## config.mk

```make
export PLATFORM = ihp-sg13g2
export DESIGN_NAME = ahb_uart_top
export DESIGN_NICKNAME = d
export VERILOG_FILES = /design/src/rtl/ahb_uart_top.sv
export SDC_FILE = /design/constraint.sdc
export NUM_CORES = 1
export LEC_CHECK = 0
export BUFFER_PORTS_ARGS = -buffer_cell sg13g2_buf_2
export CAP_MARGIN = 20
export CORE_ASPECT_RATIO = 0.9
export CORE_MARGIN = 22
export CORE_UTILIZATION = 58
export DETAILED_ROUTE_END_ITERATION = 10
export PLACE_DENSITY = 0.79
export SYNTH_ARGS = -nofsm -noshare
export SYNTH_HDL_FRONTEND = slang
export SYNTH_SLANG_ARGS = --single-unit
```

## constraint.sdc

```tcl
create_clock -name clk -period 5.5 [get_ports clk]
set_input_delay 0.55 -clock clk [delete_from_list [all_inputs] [get_ports clk]]
set_output_delay 0.55 -clock clk [all_outputs]
set_load 0.005 [all_outputs]
```

## src/rtl/ahb_uart_top.sv

```systemverilog
`timescale 1ns/1ps
// AHB-style UART slave: CTRL register (scanf flag, bit 0) and DATA register.
// Words travel as 34-bit serial frames: start bit, 32 data bits LSB first, stop bit.
module ahb_uart_top #(
   parameter int unsigned CLK_FRE        = 50,
   parameter int unsigned BAUD_RATE      = 115200,
   parameter int unsigned AHB_ADDR_WIDTH = 32,
   parameter int unsigned AHB_DATA_WIDTH = 32
) (
   input  logic                      clk,
   input  logic                      rstn,
   input  logic                      hsel,
   input  logic                      hwrite,
   input  logic [AHB_ADDR_WIDTH-1:0] haddr,
   input  logic [AHB_DATA_WIDTH-1:0] hwdata,
   output logic                      hready,
   output logic                      hresp,
   output logic [AHB_DATA_WIDTH-1:0] hrdata,
   input  logic                      rx_pin,
   output logic                      tx_pin
);
   localparam int unsigned DW    = AHB_DATA_WIDTH;
   localparam int unsigned CYCLE = CLK_FRE * 1000000 / BAUD_RATE;
   localparam int unsigned CW    = $clog2(CYCLE + 1);
   localparam int unsigned IW    = $clog2(DW + 2);
   localparam logic [CW-1:0] CNT_LAST = CW'(CYCLE - 1);
   localparam logic [CW-1:0] CNT_HALF = CW'(CYCLE / 2 - 1);

   typedef enum logic [2:0] {
      S_IDLE, S_ADDR, S_DATA, S_WAIT_TX, S_WAIT_RX, S_DONE
   } bus_state_t;
   typedef enum logic [1:0] {R_IDLE, R_START, R_DATA, R_STOP} rx_state_t;

   bus_state_t      bus_q, bus_d;
   logic            write_q, write_d;
   logic            ctrl_q, ctrl_d;
   logic            resp_q, resp_d;
   logic            scanf_q, scanf_d;
   logic [DW-1:0]   rdata_q, rdata_d;
   logic [DW-1:0]   txbuf_q, txbuf_d;

   logic            tx_load;
   logic [DW-1:0]   tx_word;
   logic            tx_busy_q, tx_busy_d;
   logic [DW+1:0]   tx_frame_q, tx_frame_d;
   logic [CW-1:0]   tx_cnt_q, tx_cnt_d;
   logic [IW-1:0]   tx_idx_q, tx_idx_d;

   rx_state_t       rx_st_q, rx_st_d;
   logic [CW-1:0]   rx_cnt_q, rx_cnt_d;
   logic [IW-1:0]   rx_idx_q, rx_idx_d;
   logic [DW-1:0]   rx_shift_q, rx_shift_d;
   logic [DW-1:0]   rx_word_q, rx_word_d;
   logic            rx_valid_q, rx_valid_d;
   logic            rx_prev_q, rx_prev_d;

   logic            unused_haddr;
   assign unused_haddr = ^haddr[AHB_ADDR_WIDTH-5:0];

   always_comb begin
      bus_d   = bus_q;
      write_d = write_q;
      ctrl_d  = ctrl_q;
      resp_d  = 1'b0;
      scanf_d = scanf_q;
      rdata_d = rdata_q;
      txbuf_d = txbuf_q;
      tx_load = 1'b0;
      tx_word = hwdata;
      case (bus_q)
         S_IDLE: begin
            if (hsel) begin
               write_d = hwrite;
               bus_d   = S_ADDR;
            end
         end
         S_ADDR: begin
            case (haddr[AHB_ADDR_WIDTH-1 -: 4])
               4'h7: begin
                  ctrl_d = 1'b1;
                  if (write_q) begin
                     bus_d = S_DATA;
                  end else begin
                     rdata_d    = '0;
                     rdata_d[0] = scanf_q;
                     bus_d      = S_DONE;
                  end
               end
               4'h3: begin
                  ctrl_d = 1'b0;
                  bus_d  = S_DATA;
               end
               default: begin
                  resp_d = 1'b1;
                  bus_d  = S_DONE;
               end
            endcase
         end
         S_DATA: begin
            if (ctrl_q) begin
               scanf_d = hwdata[0];
               bus_d   = S_DONE;
            end else if (write_q) begin
               if (!tx_busy_q) begin
                  tx_load = 1'b1;
                  bus_d   = S_DONE;
               end else begin
                  txbuf_d = hwdata;
                  bus_d   = S_WAIT_TX;
               end
            end else if (scanf_q) begin
               bus_d = S_WAIT_RX;
            end else begin
               rdata_d = rx_word_q;
               bus_d   = S_DONE;
            end
         end
         S_WAIT_TX: begin
            if (!tx_busy_q) begin
               tx_load = 1'b1;
               tx_word = txbuf_q;
               bus_d   = S_DONE;
            end
         end
         S_WAIT_RX: begin
            if (rx_valid_q) begin
               rdata_d = rx_word_q;
               bus_d   = S_DONE;
            end
         end
         default: bus_d = S_IDLE;
      endcase
   end

   // TX: frame register shifts right once per bit time; bit 0 drives the line.
   always_comb begin
      tx_busy_d  = tx_busy_q;
      tx_frame_d = tx_frame_q;
      tx_cnt_d   = tx_cnt_q;
      tx_idx_d   = tx_idx_q;
      if (tx_load) begin
         tx_busy_d  = 1'b1;
         tx_frame_d = {1'b1, tx_word, 1'b0};
         tx_cnt_d   = '0;
         tx_idx_d   = '0;
      end else if (tx_busy_q) begin
         if (tx_cnt_q == CNT_LAST) begin
            tx_cnt_d = '0;
            if (tx_idx_q == IW'(DW + 1)) begin
               tx_busy_d = 1'b0;
            end else begin
               tx_frame_d = {1'b1, tx_frame_q[DW+1:1]};
               tx_idx_d   = tx_idx_q + IW'(1);
            end
         end else begin
            tx_cnt_d = tx_cnt_q + CW'(1);
         end
      end
   end

   // RX: start bit re-checked at half a bit time, later bits sampled mid-bit.
   always_comb begin
      rx_st_d    = rx_st_q;
      rx_cnt_d   = rx_cnt_q;
      rx_idx_d   = rx_idx_q;
      rx_shift_d = rx_shift_q;
      rx_word_d  = rx_word_q;
      rx_valid_d = 1'b0;
      rx_prev_d  = rx_pin;
      if (!scanf_q) begin
         rx_st_d = R_IDLE;
      end else begin
         case (rx_st_q)
            R_IDLE: begin
               if (rx_prev_q && !rx_pin) begin
                  rx_st_d  = R_START;
                  rx_cnt_d = '0;
               end
            end
            R_START: begin
               if (rx_cnt_q == CNT_HALF) begin
                  rx_cnt_d = '0;
                  rx_idx_d = '0;
                  rx_st_d  = rx_pin ? R_IDLE : R_DATA;
               end else begin
                  rx_cnt_d = rx_cnt_q + CW'(1);
               end
            end
            R_DATA: begin
               if (rx_cnt_q == CNT_LAST) begin
                  rx_cnt_d   = '0;
                  rx_shift_d = {rx_pin, rx_shift_q[DW-1:1]};
                  if (rx_idx_q == IW'(DW - 1)) begin
                     rx_st_d = R_STOP;
                  end else begin
                     rx_idx_d = rx_idx_q + IW'(1);
                  end
               end else begin
                  rx_cnt_d = rx_cnt_q + CW'(1);
               end
            end
            R_STOP: begin
               if (rx_cnt_q == CNT_LAST) begin
                  rx_st_d = R_IDLE;
                  if (rx_pin) begin
                     rx_word_d  = rx_shift_q;
                     rx_valid_d = 1'b1;
                  end
               end else begin
                  rx_cnt_d = rx_cnt_q + CW'(1);
               end
            end
            default: rx_st_d = R_IDLE;
         endcase
      end
   end

   always_ff @(posedge clk or posedge rstn) begin
      if (rstn) begin
         bus_q   <= S_IDLE;
         write_q <= 1'b0;
         ctrl_q  <= 1'b0;
         resp_q  <= 1'b0;
         scanf_q <= 1'b0;
         rdata_q <= '0;
         txbuf_q <= '0;
      end else begin
         bus_q   <= bus_d;
         write_q <= write_d;
         ctrl_q  <= ctrl_d;
         resp_q  <= resp_d;
         scanf_q <= scanf_d;
         rdata_q <= rdata_d;
         txbuf_q <= txbuf_d;
      end
   end

   always_ff @(posedge clk or posedge rstn) begin
      if (rstn) begin
         tx_busy_q  <= 1'b0;
         tx_frame_q <= '1;
         tx_cnt_q   <= '0;
         tx_idx_q   <= '0;
      end else begin
         tx_busy_q  <= tx_busy_d;
         tx_frame_q <= tx_frame_d;
         tx_cnt_q   <= tx_cnt_d;
         tx_idx_q   <= tx_idx_d;
      end
   end

   always_ff @(posedge clk or posedge rstn) begin
      if (rstn) begin
         rx_st_q    <= R_IDLE;
         rx_cnt_q   <= '0;
         rx_idx_q   <= '0;
         rx_shift_q <= '0;
         rx_word_q  <= '0;
         rx_valid_q <= 1'b0;
         rx_prev_q  <= 1'b1;
      end else begin
         rx_st_q    <= rx_st_d;
         rx_cnt_q   <= rx_cnt_d;
         rx_idx_q   <= rx_idx_d;
         rx_shift_q <= rx_shift_d;
         rx_word_q  <= rx_word_d;
         rx_valid_q <= rx_valid_d;
         rx_prev_q  <= rx_prev_d;
      end
   end

   assign hready = !(bus_q inside {S_DATA, S_WAIT_TX, S_WAIT_RX});
   assign hresp  = resp_q;
   assign hrdata = rdata_q;
   assign tx_pin = tx_busy_q ? tx_frame_q[0] : 1'b1;

endmodule

```

## ihp-sg13g2_excerpts/config.mk

```make
# Some lines of ihp-sg13g2/config.mk
# A value set with ?= is a default, which the design's own settings replace.
export DONT_USE_CELLS += \
sg13g2_lgcp_1 \
sg13g2_sighold \
sg13g2_slgcp_1 \
sg13g2_dfrbp_2
export CORE_MARGIN ?= 17.5
export PLACE_DENSITY ?= 0.65
export MIN_ROUTING_LAYER    ?= Metal2
export MAX_ROUTING_LAYER    ?= Metal5
```

## ihp-sg13g2_excerpts/tech.lef

```lef
# Some lines of ihp-sg13g2/lef/sg13g2_tech.lef
LAYER Metal1
  TYPE ROUTING ;
  DIRECTION HORIZONTAL ;
  PITCH 0.42 ;
  WIDTH 0.16 ;
END Metal1
LAYER Metal2
  TYPE ROUTING ;
  DIRECTION VERTICAL ;
  PITCH 0.48 ;
  WIDTH 0.20 ;
END Metal2
LAYER Metal3
  TYPE ROUTING ;
  DIRECTION HORIZONTAL ;
  PITCH 0.42 ;
  WIDTH 0.20 ;
END Metal3
LAYER Metal4
  TYPE ROUTING ;
  DIRECTION VERTICAL ;
  PITCH 0.48 ;
  WIDTH 0.20 ;
END Metal4
LAYER Metal5
  TYPE ROUTING ;
  DIRECTION HORIZONTAL ;
  PITCH 0.42 ;
  WIDTH 0.20 ;
END Metal5
# Some lines of ihp-sg13g2/lef/sg13g2_stdcell.lef
SITE CoreSite
  CLASS CORE ;
  SIZE 0.48 BY 3.78 ;
END CoreSite
```

## ihp-sg13g2_excerpts/setRC.tcl

```tcl
# Some lines of ihp-sg13g2/setRC.tcl
# Resistance in kohm and capacitance in pF, per um of wire. Final timing uses extracted values instead.
set_layer_rc -layer Metal2 -resistance 2.53519E-03 -capacitance 1.69121E-04
set_layer_rc -layer Metal3 -resistance 1.54329E-03 -capacitance 1.82832E-04
set_layer_rc -layer Metal4 -resistance 6.31424E-04 -capacitance 1.66454E-04
set_layer_rc -layer Metal5 -resistance 6.84051E-04 -capacitance 8.57431E-05
set_wire_rc -signal -resistance 2.07259E-03 -capacitance 1.73072E-04
set_wire_rc -clock -resistance 2.48603E-03 -capacitance 1.44812E-04
```

## ihp-sg13g2_excerpts/cells.lib

```liberty
/* Excerpt of the cell library that the flow read, with its values unchanged. Cells: for some kinds
   of gate, the type with the most instances after synthesis. It also covers part of the worst setup
   path after layout. Some of that path's arcs have their delay table, with only the index points
   near the path's slews and loads. Of an arc's conditions, only those that set its delay on the
   path are kept. Further tables are examples, with their first few index points only. Other cells,
   attributes and tables are omitted. */
/* ihp-sg13g2/lib/sg13g2_stdcell_typ_1p20V_25C.lib */
library (sg13g2_stdcell_typ_1p20V_25C) {
  delay_model : table_lookup;
  capacitive_load_unit (1,pf);
  leakage_power_unit : "1pW";
  time_unit : "1ns";
  voltage_unit : "1V";
  input_threshold_pct_fall : 50;
  input_threshold_pct_rise : 50;
  nom_temperature : 25;
  nom_voltage : 1.2;
  output_threshold_pct_fall : 50;
  output_threshold_pct_rise : 50;
  slew_lower_threshold_pct_fall : 20;
  slew_lower_threshold_pct_rise : 20;
  slew_upper_threshold_pct_fall : 80;
  slew_upper_threshold_pct_rise : 80;
  operating_conditions (sg13g2_stdcell_typ_1p20V_25C) {
    process : 1;
    temperature : 25;
    voltage : 1.2;
  }
  power_lut_template (POWER_7x7ds1) {
    variable_1 : input_transition_time;
    variable_2 : total_output_net_capacitance;
  }
  lu_table_template (TIMING_DELAY_7x7ds1) {
    variable_1 : input_net_transition;
    variable_2 : total_output_net_capacitance;
  }
  power_lut_template (passive_POWER_7x1ds1) {
    variable_1 : input_transition_time;
  }
  cell (sg13g2_a21oi_1) {
    area : 9.072;
    pin (Y) {
      direction : "output";
      function : "!((A1*A2)+B1)";
      timing () {
        related_pin : "A2";
        timing_sense : negative_unate;
        timing_type : combinational;
        cell_fall (TIMING_DELAY_7x7ds1) {
          index_1 ("0.0186, 0.0966");
          index_2 ("0.001, 0.0234, 0.039");
          values ( \
            "0.0437264, 0.138243, 0.202253", \
            "0.0725252, 0.175583, 0.240124" \
          );
        }
      }
    }
    pin (A1) {
      direction : "input";
      capacitance : 0.00301392;
      rise_capacitance : 0.00298592;
      fall_capacitance : 0.00304192;
    }
    pin (A2) {
      direction : "input";
      capacitance : 0.00304949;
      rise_capacitance : 0.00309582;
      fall_capacitance : 0.00300316;
    }
    pin (B1) {
      direction : "input";
      capacitance : 0.00287829;
      rise_capacitance : 0.0029488;
      fall_capacitance : 0.00280779;
    }
  }
  cell (sg13g2_buf_1) {
    area : 7.2576;
    pin (X) {
      direction : "output";
      function : "A";
      timing () {
        related_pin : "A";
        timing_sense : positive_unate;
        timing_type : combinational;
        cell_rise (TIMING_DELAY_7x7ds1) {
          index_1 ("0.0186, 0.0966, 0.174, 0.3294");
          index_2 ("0.001, 0.0234, 0.039");
          values ( \
            "0.0497009, 0.115315, 0.158891", \
            "0.0829743, 0.149228, 0.192875", \
            "0.103788, 0.170779, 0.214343", \
            "0.132908, 0.202704, 0.246186" \
          );
        }
      }
    }
    pin (A) {
      direction : "input";
      capacitance : 0.00226339;
      rise_capacitance : 0.00229273;
      fall_capacitance : 0.00223405;
    }
  }
  cell (sg13g2_dfrbpq_1) {
    area : 48.9888;
    cell_leakage_power : 510.516;
    pin (Q) {
      direction : "output";
      function : "IQ";
      timing () {
        related_pin : "CLK";
        timing_sense : non_unate;
        timing_type : rising_edge;
        cell_rise (TIMING_DELAY_7x7ds1) {
          index_1 ("0.0186, 0.0966, 0.174");
          index_2 ("0.0234, 0.039, 0.0648");
          values ( \
            "0.221556, 0.264872, 0.336742", \
            "0.259702, 0.303134, 0.374646", \
            "0.28525, 0.328671, 0.400172" \
          );
        }
      }
    }
    pin (CLK) {
      direction : "input";
      capacitance : 0.00276968;
      rise_capacitance : 0.00296935;
      fall_capacitance : 0.00253673;
      internal_power () {
        rise_power (passive_POWER_7x1ds1) {
          index_1 ("0.0186, 0.0966");
          values ( \
            "0.0110468, 0.0106605" \
          );
        }
      }
    }
    pin (D) {
      direction : "input";
      capacitance : 0.00141962;
      rise_capacitance : 0.00140953;
      fall_capacitance : 0.00142972;
    }
    pin (RESET_B) {
      direction : "input";
      capacitance : 0.00508666;
      rise_capacitance : 0.00509659;
      fall_capacitance : 0.00507838;
    }
    ff (IQ,IQN) {
      clear : "RESET_B'";
      clocked_on : "CLK";
      next_state : "D";
    }
  }
  cell (sg13g2_mux2_1) {
    area : 18.144;
    cell_leakage_power : 246.339;
    pin (X) {
      direction : "output";
      function : "(!S*A0)+(S*A1)";
      internal_power () {
        related_pin : "S";
        rise_power (POWER_7x7ds1) {
          index_1 ("0.0186, 0.0966");
          index_2 ("0.001, 0.0234, 0.039");
          values ( \
            "0.00907677, 0.00945737, 0.00948487", \
            "0.00898543, 0.00934673, 0.00940513" \
          );
        }
      }
    }
    pin (A0) {
      direction : "input";
      capacitance : 0.00278055;
      rise_capacitance : 0.00282301;
      fall_capacitance : 0.00273808;
    }
    pin (A1) {
      direction : "input";
      capacitance : 0.00288461;
      rise_capacitance : 0.0029269;
      fall_capacitance : 0.00284232;
    }
    pin (S) {
      direction : "input";
      capacitance : 0.00505031;
      rise_capacitance : 0.00509659;
      fall_capacitance : 0.00500403;
    }
  }
  cell (sg13g2_nand2_1) {
    area : 7.2576;
    cell_leakage_power : 81.2456;
    pin (Y) {
      direction : "output";
      function : "!(A*B)";
      timing () {
        related_pin : "B";
        timing_sense : negative_unate;
        timing_type : combinational;
        cell_fall (TIMING_DELAY_7x7ds1) {
          index_1 ("0.0966, 0.174, 0.3294");
          index_2 ("0.001, 0.0234");
          values ( \
            "0.0596944, 0.16506", \
            "0.0739712, 0.196359", \
            "0.0923331, 0.247586" \
          );
        }
      }
    }
    pin (A) {
      direction : "input";
      capacitance : 0.00288593;
      rise_capacitance : 0.00292764;
      fall_capacitance : 0.00284422;
    }
    pin (B) {
      direction : "input";
      capacitance : 0.00297812;
      rise_capacitance : 0.00309603;
      fall_capacitance : 0.0028602;
    }
  }
  cell (sg13g2_o21ai_1) {
    area : 9.072;
    cell_leakage_power : 126.64;
    pin (Y) {
      direction : "output";
      function : "!((A1+A2)*B1)";
      timing () {
        related_pin : "B1";
        timing_sense : negative_unate;
        timing_type : combinational;
        when : "(!A1 * A2)";
        cell_rise (TIMING_DELAY_7x7ds1) {
          index_1 ("0.0186, 0.0966, 0.174");
          index_2 ("0.001, 0.0234");
          values ( \
            "0.0262113, 0.103863", \
            "0.049992, 0.147256", \
            "0.0625123, 0.18345" \
          );
        }
      }
    }
    pin (A1) {
      direction : "input";
      capacitance : 0.00337155;
      rise_capacitance : 0.00346418;
      fall_capacitance : 0.00327892;
    }
    pin (A2) {
      direction : "input";
      capacitance : 0.0033406;
      rise_capacitance : 0.00352754;
      fall_capacitance : 0.00315366;
    }
    pin (B1) {
      direction : "input";
      capacitance : 0.00320963;
      rise_capacitance : 0.00329962;
      fall_capacitance : 0.00311964;
    }
  }
}
```

# Word level (Yosys, flattened, before mapping)
# Cells that the tools add are included.
# W data, S select, Z words.
[word_totals]
regBits = 204
input_bits = 69
output_inout_bits = 35
[op_classes]
add_sub_neg = 4
n_eq_ne = 33
n_mux = 63
bitwise = 1
reduce_logical = 24
[op_table]
columns = ["operator", "n"]
rows = [
  ["$mux W32", 8],
  ["$mux W34", 4],
  ["$pmux W32 S3", 1],
  ["$mux W9", 7],
  ["$mux W6", 7],
  ["$pmux W9 S4", 1],
  ["$ne A2 B2 Y1 const B", 14],
  ["$mux W3", 7],
  ["$add A9 B1 Y9 const B", 2],
  ["$eq A9 B9 Y1 const B", 2],
  ["$mux W1", 15],
  ["$ne A3 B3 Y1 const B", 5],
  ["$pmux W3 S5", 1],
  ["$reduce_and A3 Y1", 5],
  ["$mux W2", 7],
  ["$add A6 B1 Y6 const B", 2],
  ["$pmux W6 S2", 1],
  ["$reduce_and A5 Y1", 2],
  ["$eq A9 B8 Y1 const B", 1],
  ["$pmux W2 S4", 1],
  ["$reduce_bool A2 Y1", 4],
  ["$reduce_and A7 Y1", 1],
  ["$eq A3 B2 Y1 const B", 2],
  ["$eq A6 B5 Y1 const B", 1],
  ["other kinds (18)", 24],
]

# Logic depth before layout (Yosys ltp)
[logic_depth]
depth_word = 6
mapped_depth = 9

# Worst setup path after synthesis
# OpenSTA, ideal clock, no wires.
[synth_path]
path_kind = "input-to-reg"
from = "input port haddr[31]"
to = "register rdata_q[0], in the netlist hrdata[0]"
setup_time_ns = 0.122
arrival_ns = 1.390
slack_ns = 3.988
cell_stages = 6
cell_sequence = "nand3b_1 -> nor4_2 -> a21oi_2 -> nor2_2 -> buf_8 -> mux2_1"
[synth_via]
elab_chain_len = 3
[synth_lines]
columns = ["element", "line", "source"]
rows = [
  ["start: declaration", "14", "input logic [AHB_ADDR_WIDTH-1:0] haddr,"],
  ["$eq A4 B3 Y1", "78", "case (haddr[AHB_ADDR_WIDTH-1 -: 4])"],
  ["$ne A2 B2 Y1 (no line)", "n/a", ""],
  ["$reduce_and A7 Y1 (no line)", "n/a", ""],
  ["end signal: assignment", "233", "rdata_q <= rdata_d;"],
  ["end: declaration", "39", "logic [DW-1:0] rdata_q, rdata_d;"],
]
# Every way passes these cells.
# A chain may end at the register's enable or synchronous reset.

# Worst setup path after layout
[layout_path]
from = "register tx_busy_q"
to = "register tx_frame_q[24]"
[layout_via]
elab_chain_len = 6
[layout_lines]
columns = ["element", "line", "source"]
rows = [
  ["start: declaration", "44", "logic tx_busy_q, tx_busy_d;"],
  ["start signal: assignment", "245", "tx_busy_q <= tx_busy_d;"],
  ["$mux W1", "104, 119", ""],
  ["$mux W1", "103", "end else if (write_q) begin"],
  ["$mux W1", "100", "if (ctrl_q) begin"],
  ["$pmux W1 S2", "70", "case (bus_q)"],
  ["$ne A2 B2 Y1 (no line) / $reduce_bool A2 Y1 (equally long branches)", "n/a", ""],
  ["$reduce_and A3 Y1 (no line)", "n/a", ""],
  ["end signal: assignment", "246", "tx_frame_q <= tx_frame_d;"],
  ["end: declaration", "45", "logic [DW+1:0] tx_frame_q, tx_frame_d;"],
]
# Parallel ways exist; a longest one is shown, timed or not.

# The excerpt's cells in the synthesized netlist
[synth_cells_by_type]
columns = ["cell_type", "n", "area_um2"]
rows = [
  ["dfrbpq_1", 203, 9944.7],
  ["mux2_1", 100, 1814.4],
  ["o21ai_1", 91, 825.6],
  ["nand2_1", 90, 653.2],
  ["a21oi_1", 24, 217.7],
  ["buf_1", 15, 108.9],
  ["other types (31)", 341, 3543.2],
  ["total", 864, 17107.7],
]

# Slew, load and delay along the final worst setup path
# With extracted wires. A load is pins plus wire; the timer also models wire resistance, so a delay can differ from the table's value at that load.
[layout_launch]
path_kind = "reg-to-reg"
launch_clock_arrival_ns = 0.2960
[layout_arcs]
columns = ["cell_type", "arc", "edge_in_out", "input_wire_delay_ns", "input_slew_ns", "output_load_pF", "cell_delay_ns"]
rows = [
  ["dfrbpq_1", "CLK to Q", "rise to rise", 0.0000, 0.0271, 0.0368, 0.2626],
  ["buf_1", "A to X", "rise to rise", 0.0002, 0.1540, 0.0353, 0.1981],
  ["and3_1", "B to X", "rise to rise", 0.0007, 0.1498, 0.0079, 0.1693],
  ["a21oi_1", "A2 to Y", "rise to fall", 0.0001, 0.0510, 0.0036, 0.0669],
  ["a22oi_1", "B2 to Y", "fall to rise", 0.0000, 0.0743, 0.0171, 0.1676],
  ["buf_1", "A to X", "rise to rise", 0.0003, 0.1766, 0.0304, 0.1905],
  ["buf_1", "A to X", "rise to rise", 0.0006, 0.1301, 0.0317, 0.1815],
  ["buf_1", "A to X", "rise to rise", 0.0006, 0.1353, 0.0183, 0.1446],
  ["buf_1", "A to X", "rise to rise", 0.0002, 0.0834, 0.0301, 0.1621],
  ["buf_1", "A to X", "rise to rise", 0.0001, 0.1285, 0.0310, 0.1792],
  ["buf_1", "A to X", "rise to rise", 0.0004, 0.1324, 0.0290, 0.1746],
  ["nand2_1", "B to Y", "rise to fall", 0.0003, 0.1243, 0.0055, 0.0870],
  ["o21ai_1", "B1 to Y", "fall to rise", 0.0001, 0.0528, 0.0021, 0.0410],
]
[layout_capture]
arrival_ns = 2.3244
required_ns = 5.6587
slack_ns = 3.3344

==> impl_results.rst <==
.. list-table::
   :header-rows: 1

   * - Metric
     - Value
   * - Leading cell type by number of instances after synthesis
     - sg13g2_dfrbpq_1
   * - DRT iter0 DRCs
     - between 200 and 250
   * - Critical path, cell by cell
     - buf_1, and3_1, a21oi_1, a22oi_1, buf_1, buf_1, buf_1, buf_1, buf_1, buf_1, nand2_1, o21ai_1
   * - Aggregate global routing overflow
     - 0
   * - Total number of vias
     - between 6000 and 7000
   * - CTS tree
     - done
   * - Wire length per cell
     - roughly 25 um
   * - Element type at the critical path start
     - flop
   * - Detailed-router iteration count before antenna repair
     - 4
   * - Slowest stage cell, crit path
     - sg13g2_dfrbpq_1
   * - Cells resized by post-CTS repair
     - 0
   * - Distinct cell type count after synthesis
     - 37
   * - R2r worst-path depth
     - 12
   * - Post-synthesis register bit count
     - 203
   * - Global routing usage summed across all routing layers
     - just over 7%
   * - Via density per instance
     - between 6 and 7
   * - Clock latency on the worst-skew pair
     - around 0.3 ns
   * - Number of tap cells added at floorplan
     - 0
   * - Max-cap violations
     - 0
   * - # fillers
     - about 1300
   * - Setup fix buffers added after clock tree synthesis
     - 0
   * - Final RePlAce weighted congestion
     - between 0.5 and 0.6
   * - Half-perimeter wire length after placement
     - between 15000 and 20000 um
   * - Total Negative Setup Slacks
     - 0 ns
   * - Hold Startpoint
     - tx_frame_q[16]
   * - Number of port buffers
     - 75
   * - Clock edge transition at the registers on the reported setup and hold paths
     - 0.03 ns
   * - Area share of xor/xnor cells in the synthesized design
     - less than 1%
   * - Type of destination of the critical path
     - flop
   * - Sequential cell area
     - roughly 0.0099 mm2
   * - Placed cell count
     - 974
   * - RSZ-0062 raised after global routing
     - false
   * - Overall die width
     - ~230 um
   * - Die area
     - 0.04657 mm2
   * - Site row count
     - 42
   * - Diode count
     - 0
   * - Cell count of the worst hold path
     - 2
   * - Final standard cell utilization of the core
     - 66.71%
   * - Synthesized Nets
     - roughly 930
   * - Total Nets Final
     - 1076
   * - Overall die height
     - slightly above 200 um
   * - Vias in the first global route
     - ~6500
   * - Worst-case headroom to the max-slew limit
     - about four fifths
   * - Static leakage power
     - around 730 nW
   * - Avg Synthesized Cell Area
     - 19.80 um2
   * - Total routed wirelength
     - around 25000 um
   * - Instance count of the mapped netlist
     - between 800 and 900
   * - Number of CTS-inserted buffers
     - 31
   * - Synthesized cell area
     - approximately 0.017 mm2
   * - Yosys top cell by area
     - sg13g2_dfrbpq_1
   * - Clock Sinks
     - 203
   * - Final clock period utilization by the worst path
     - roughly two fifths
   * - Final Power
     - about 4 mW
   * - Share of post-route cells with drive strength above 1
     - 12.60%
   * - Leading post-synthesis cells by cell area
     - sg13g2_dfrbpq_1 58%, sg13g2_mux2_1 11%, sg13g2_o21ai_1 4.8%
   * - Slew Limit Fails
     - 0
   * - Reg2reg start
     - tx_busy_q
   * - Remaining design rule violation count
     - 0
   * - Synthesized-area fraction occupied by ao, oa, aoi and oai cells
     - about a tenth
   * - Crit-path max cell delay
     - 0.26 ns
   * - Synthesis Warnings
     - 1
   * - CP max FO
     - 8
   * - Initial core utilization
     - between 50% and 60%
   * - Family with the most delay on the worst path
     - buffers and inverters
   * - Top post-synthesis cells by count
     - 203 x sg13g2_dfrbpq_1, 100 x sg13g2_mux2_1, 91 x sg13g2_o21ai_1
   * - Data required time of the critical path
     - 5.66 ns
   * - Multi-input combinational cell area
     - about 0.0061 mm2
   * - Final Hold Slack
     - between 0.2 and 0.3 ns
   * - Number of endpoints failing setup at the final stage
     - 0
   * - Final cell count without fillers
     - 1008
   * - Final period demand of the worst path
     - ~2.2 ns
   * - Placeable core region
     - around 0.029 mm2
   * - End point of the most critical hold path
     - tx_frame_q[16]
   * - Simple-gate portion of the synthesized area
     - between 10% and 20%
   * - Total power per unit cell area
     - about 210 mW/mm2
   * - Metal4 Routed Length
     - roughly 260 um
   * - Area share of the leading cell type in the synthesized netlist
     - 58.13%
   * - Run status
     - complete, no violations
   * - Worst clock skew on the final layout
     - roughly 0.012 ns
   * - Htree depth
     - 2
   * - Largest net degree at the start of global routing
     - 9
   * - Number of max-fanout violations in the final report
     - 0
   * - Destination of the worst register-to-register timing path
     - tx_frame_q[24]
   * - Mux contribution to synthesized area
     - around 11%
   * - Most frequent cell on the critical path
     - sg13g2_buf_1
   * - ANT nets after route
     - 0
   * - Root buf cell
     - sg13g2_buf_8
   * - Number of top-level pins
     - 104
   * - R2R Setup Slk
     - around 3.3 ns
   * - Metal2 wire length
     - 13730 um
   * - Fmax
     - 0.4618 GHz
   * - Layout overhead on the synthesized area
     - 11.73%
   * - Number of antenna violations at the first check in global routing
     - 0
   * - Crit Path Category
     - flop to flop
   * - Number of buffers and inverters on the critical path
     - 7
   * - Top flip-flop cell by instance count after synthesis
     - sg13g2_dfrbpq_1
   * - Data arrival time at the worst-slack endpoint
     - 2.32 ns
   * - Number of failing hold endpoints at the final stage
     - 0
   * - Tightest Hold Check Type
     - flop to flop
   * - Post-CTS Hold Fix Bufs
     - 0
   * - Sequential area share after synthesis
     - just under 60%
   * - Worst VDD drop
     - 2.783 mV
   * - Number of buffers on the longest clock path
     - 3
   * - Largest family of logic cells by synthesized area
     - simple AND/OR/NAND/NOR gates
   * - Routed Metal3 length
     - 11390 um
   * - First-pass GRT wire length
     - between 40000 and 50000 um
   * - Worst-margin pin slew
     - about 0.46 ns
==> final cells by class <==
cell class / count / area share (%)
sequential: 203 / 52.03
timing repair buffer: 169 / 7.129
clock buffer: 34 / 7.499
multi-input combinational: 547 / 31.78
inverter: 55 / 1.566
==> per-layer routing <==
layer / part of all wire [%] / GRT usage, %
Metal3: 45 / 11.63
Metal5: 0 / 0
Metal4: 1.0 / 0
Metal2: 54 / 17.70
==> stage by stage <==
| step | worst slack, ns | cell area [um2] |
|---|---|---|
| finish | 3.334 | 19110 |
| CTS | 3.349 | 19110 |
| global placement | 3.404 | 17680 |
| detailed placement | 3.342 | 17680 |
| global route | 3.141 | 19110 |
| floorplan | 1.302 | 17110 |
==> report_power, final <==
part	total (mW)	internal, mW	switching [mW]
registers	2.31	2.23	0.0801
logic	0.469	0.211	0.258
clock network	1.24	0.827	0.409
total	4.02	3.27	0.747
==> flip-flops by register name (all words and copies together) (netlist names), 2 cells and up <==
register    cells
bus_q           3
hrdata         32
rx_cnt_q        9
rx_idx_q        6
rx_shift_q     32
rx_st_q         2
rx_word_q      32
tx_cnt_q        9
tx_frame_q     33
tx_idx_q        6
txbuf_q        32
==> worst reg2reg max path: cells and delay by family (launching register included) <==
family,cells,stage delay [ns]
buffers and inverters,7,1.23
AOI/OAI and AO/OA,3,0.28
DFF,1,0.26
and+or+nand+nor,2,0.26
==> placed cells by master (no fill, tap or decap) <==
| cell type | Yosys | final |
|---|---|---|
| sg13g2_nor4_1 | 5 | 5 |
| sg13g2_buf_2 | 19 | 75 |
| sg13g2_nand3b_1 | 5 | 5 |
| sg13g2_nor4_2 | 3 | 3 |
| sg13g2_nand4_1 | 9 | 9 |
| sg13g2_a21oi_1 | 24 | 24 |
| sg13g2_nand2_1 | 90 | 90 |
| sg13g2_xor2_1 | 2 | 2 |
| sg13g2_buf_16 | 0 | 29 |
| sg13g2_a221oi_1 | 32 | 32 |
| sg13g2_nand2_2 | 2 | 2 |
| sg13g2_a22oi_1 | 8 | 8 |
| sg13g2_dfrbpq_1 | 203 | 203 |
| sg13g2_nand2b_1 | 9 | 9 |
| sg13g2_or2_1 | 5 | 5 |
| sg13g2_mux2_1 | 100 | 100 |
| sg13g2_a21o_1 | 5 | 5 |
| sg13g2_and2_1 | 39 | 39 |
| sg13g2_inv_1 | 55 | 55 |
| sg13g2_or3_1 | 2 | 2 |
| sg13g2_nor3_2 | 1 | 1 |
| sg13g2_and3_1 | 1 | 1 |
| sg13g2_xnor2_1 | 7 | 7 |
| sg13g2_nor2b_1 | 4 | 4 |
| sg13g2_nor2_2 | 4 | 4 |
| sg13g2_buf_1 | 15 | 94 |
| sg13g2_nor2_1 | 51 | 51 |
| sg13g2_nor2b_2 | 2 | 2 |
| sg13g2_nand3_1 | 16 | 16 |
| sg13g2_buf_8 | 16 | 5 |
| sg13g2_nor3_1 | 17 | 17 |
| sg13g2_mux2_2 | 3 | 3 |
| sg13g2_and4_1 | 4 | 4 |
| sg13g2_a21oi_2 | 2 | 2 |
| sg13g2_o21ai_1 | 91 | 91 |
| sg13g2_nand2b_2 | 1 | 1 |
| sg13g2_or4_1 | 3 | 3 |
==> cells by family (layout without fill, tap and decap cells) <==
family | count (synthesis) | after routing
AO/OA/AOI/OAI | 162 | 162
XOR/XNOR | 9 | 9
buffers and inverters | 114 | 258
flip-flops | 203 | 203
multiplexers | 103 | 103
AND/OR/NAND/NOR | 273 | 273
==> worst max path at each step <==
stage | end | slack (ns) | startpoint | cells after the start
floorplan | bus_q[0] | 1.30 | rstn | 1
finish | tx_frame_q[24] | 3.33 | tx_busy_q | 12
detailed placement | hrdata[10] | 3.34 | haddr[31] | 8
CTS | tx_frame_q[24] | 3.35 | tx_busy_q | 12
global placement | hrdata[10] | 3.40 | haddr[31] | 8
global route | tx_frame_q[24] | 3.14 | tx_busy_q | 12
Note: power is estimated with default switching activity, not from simulation.
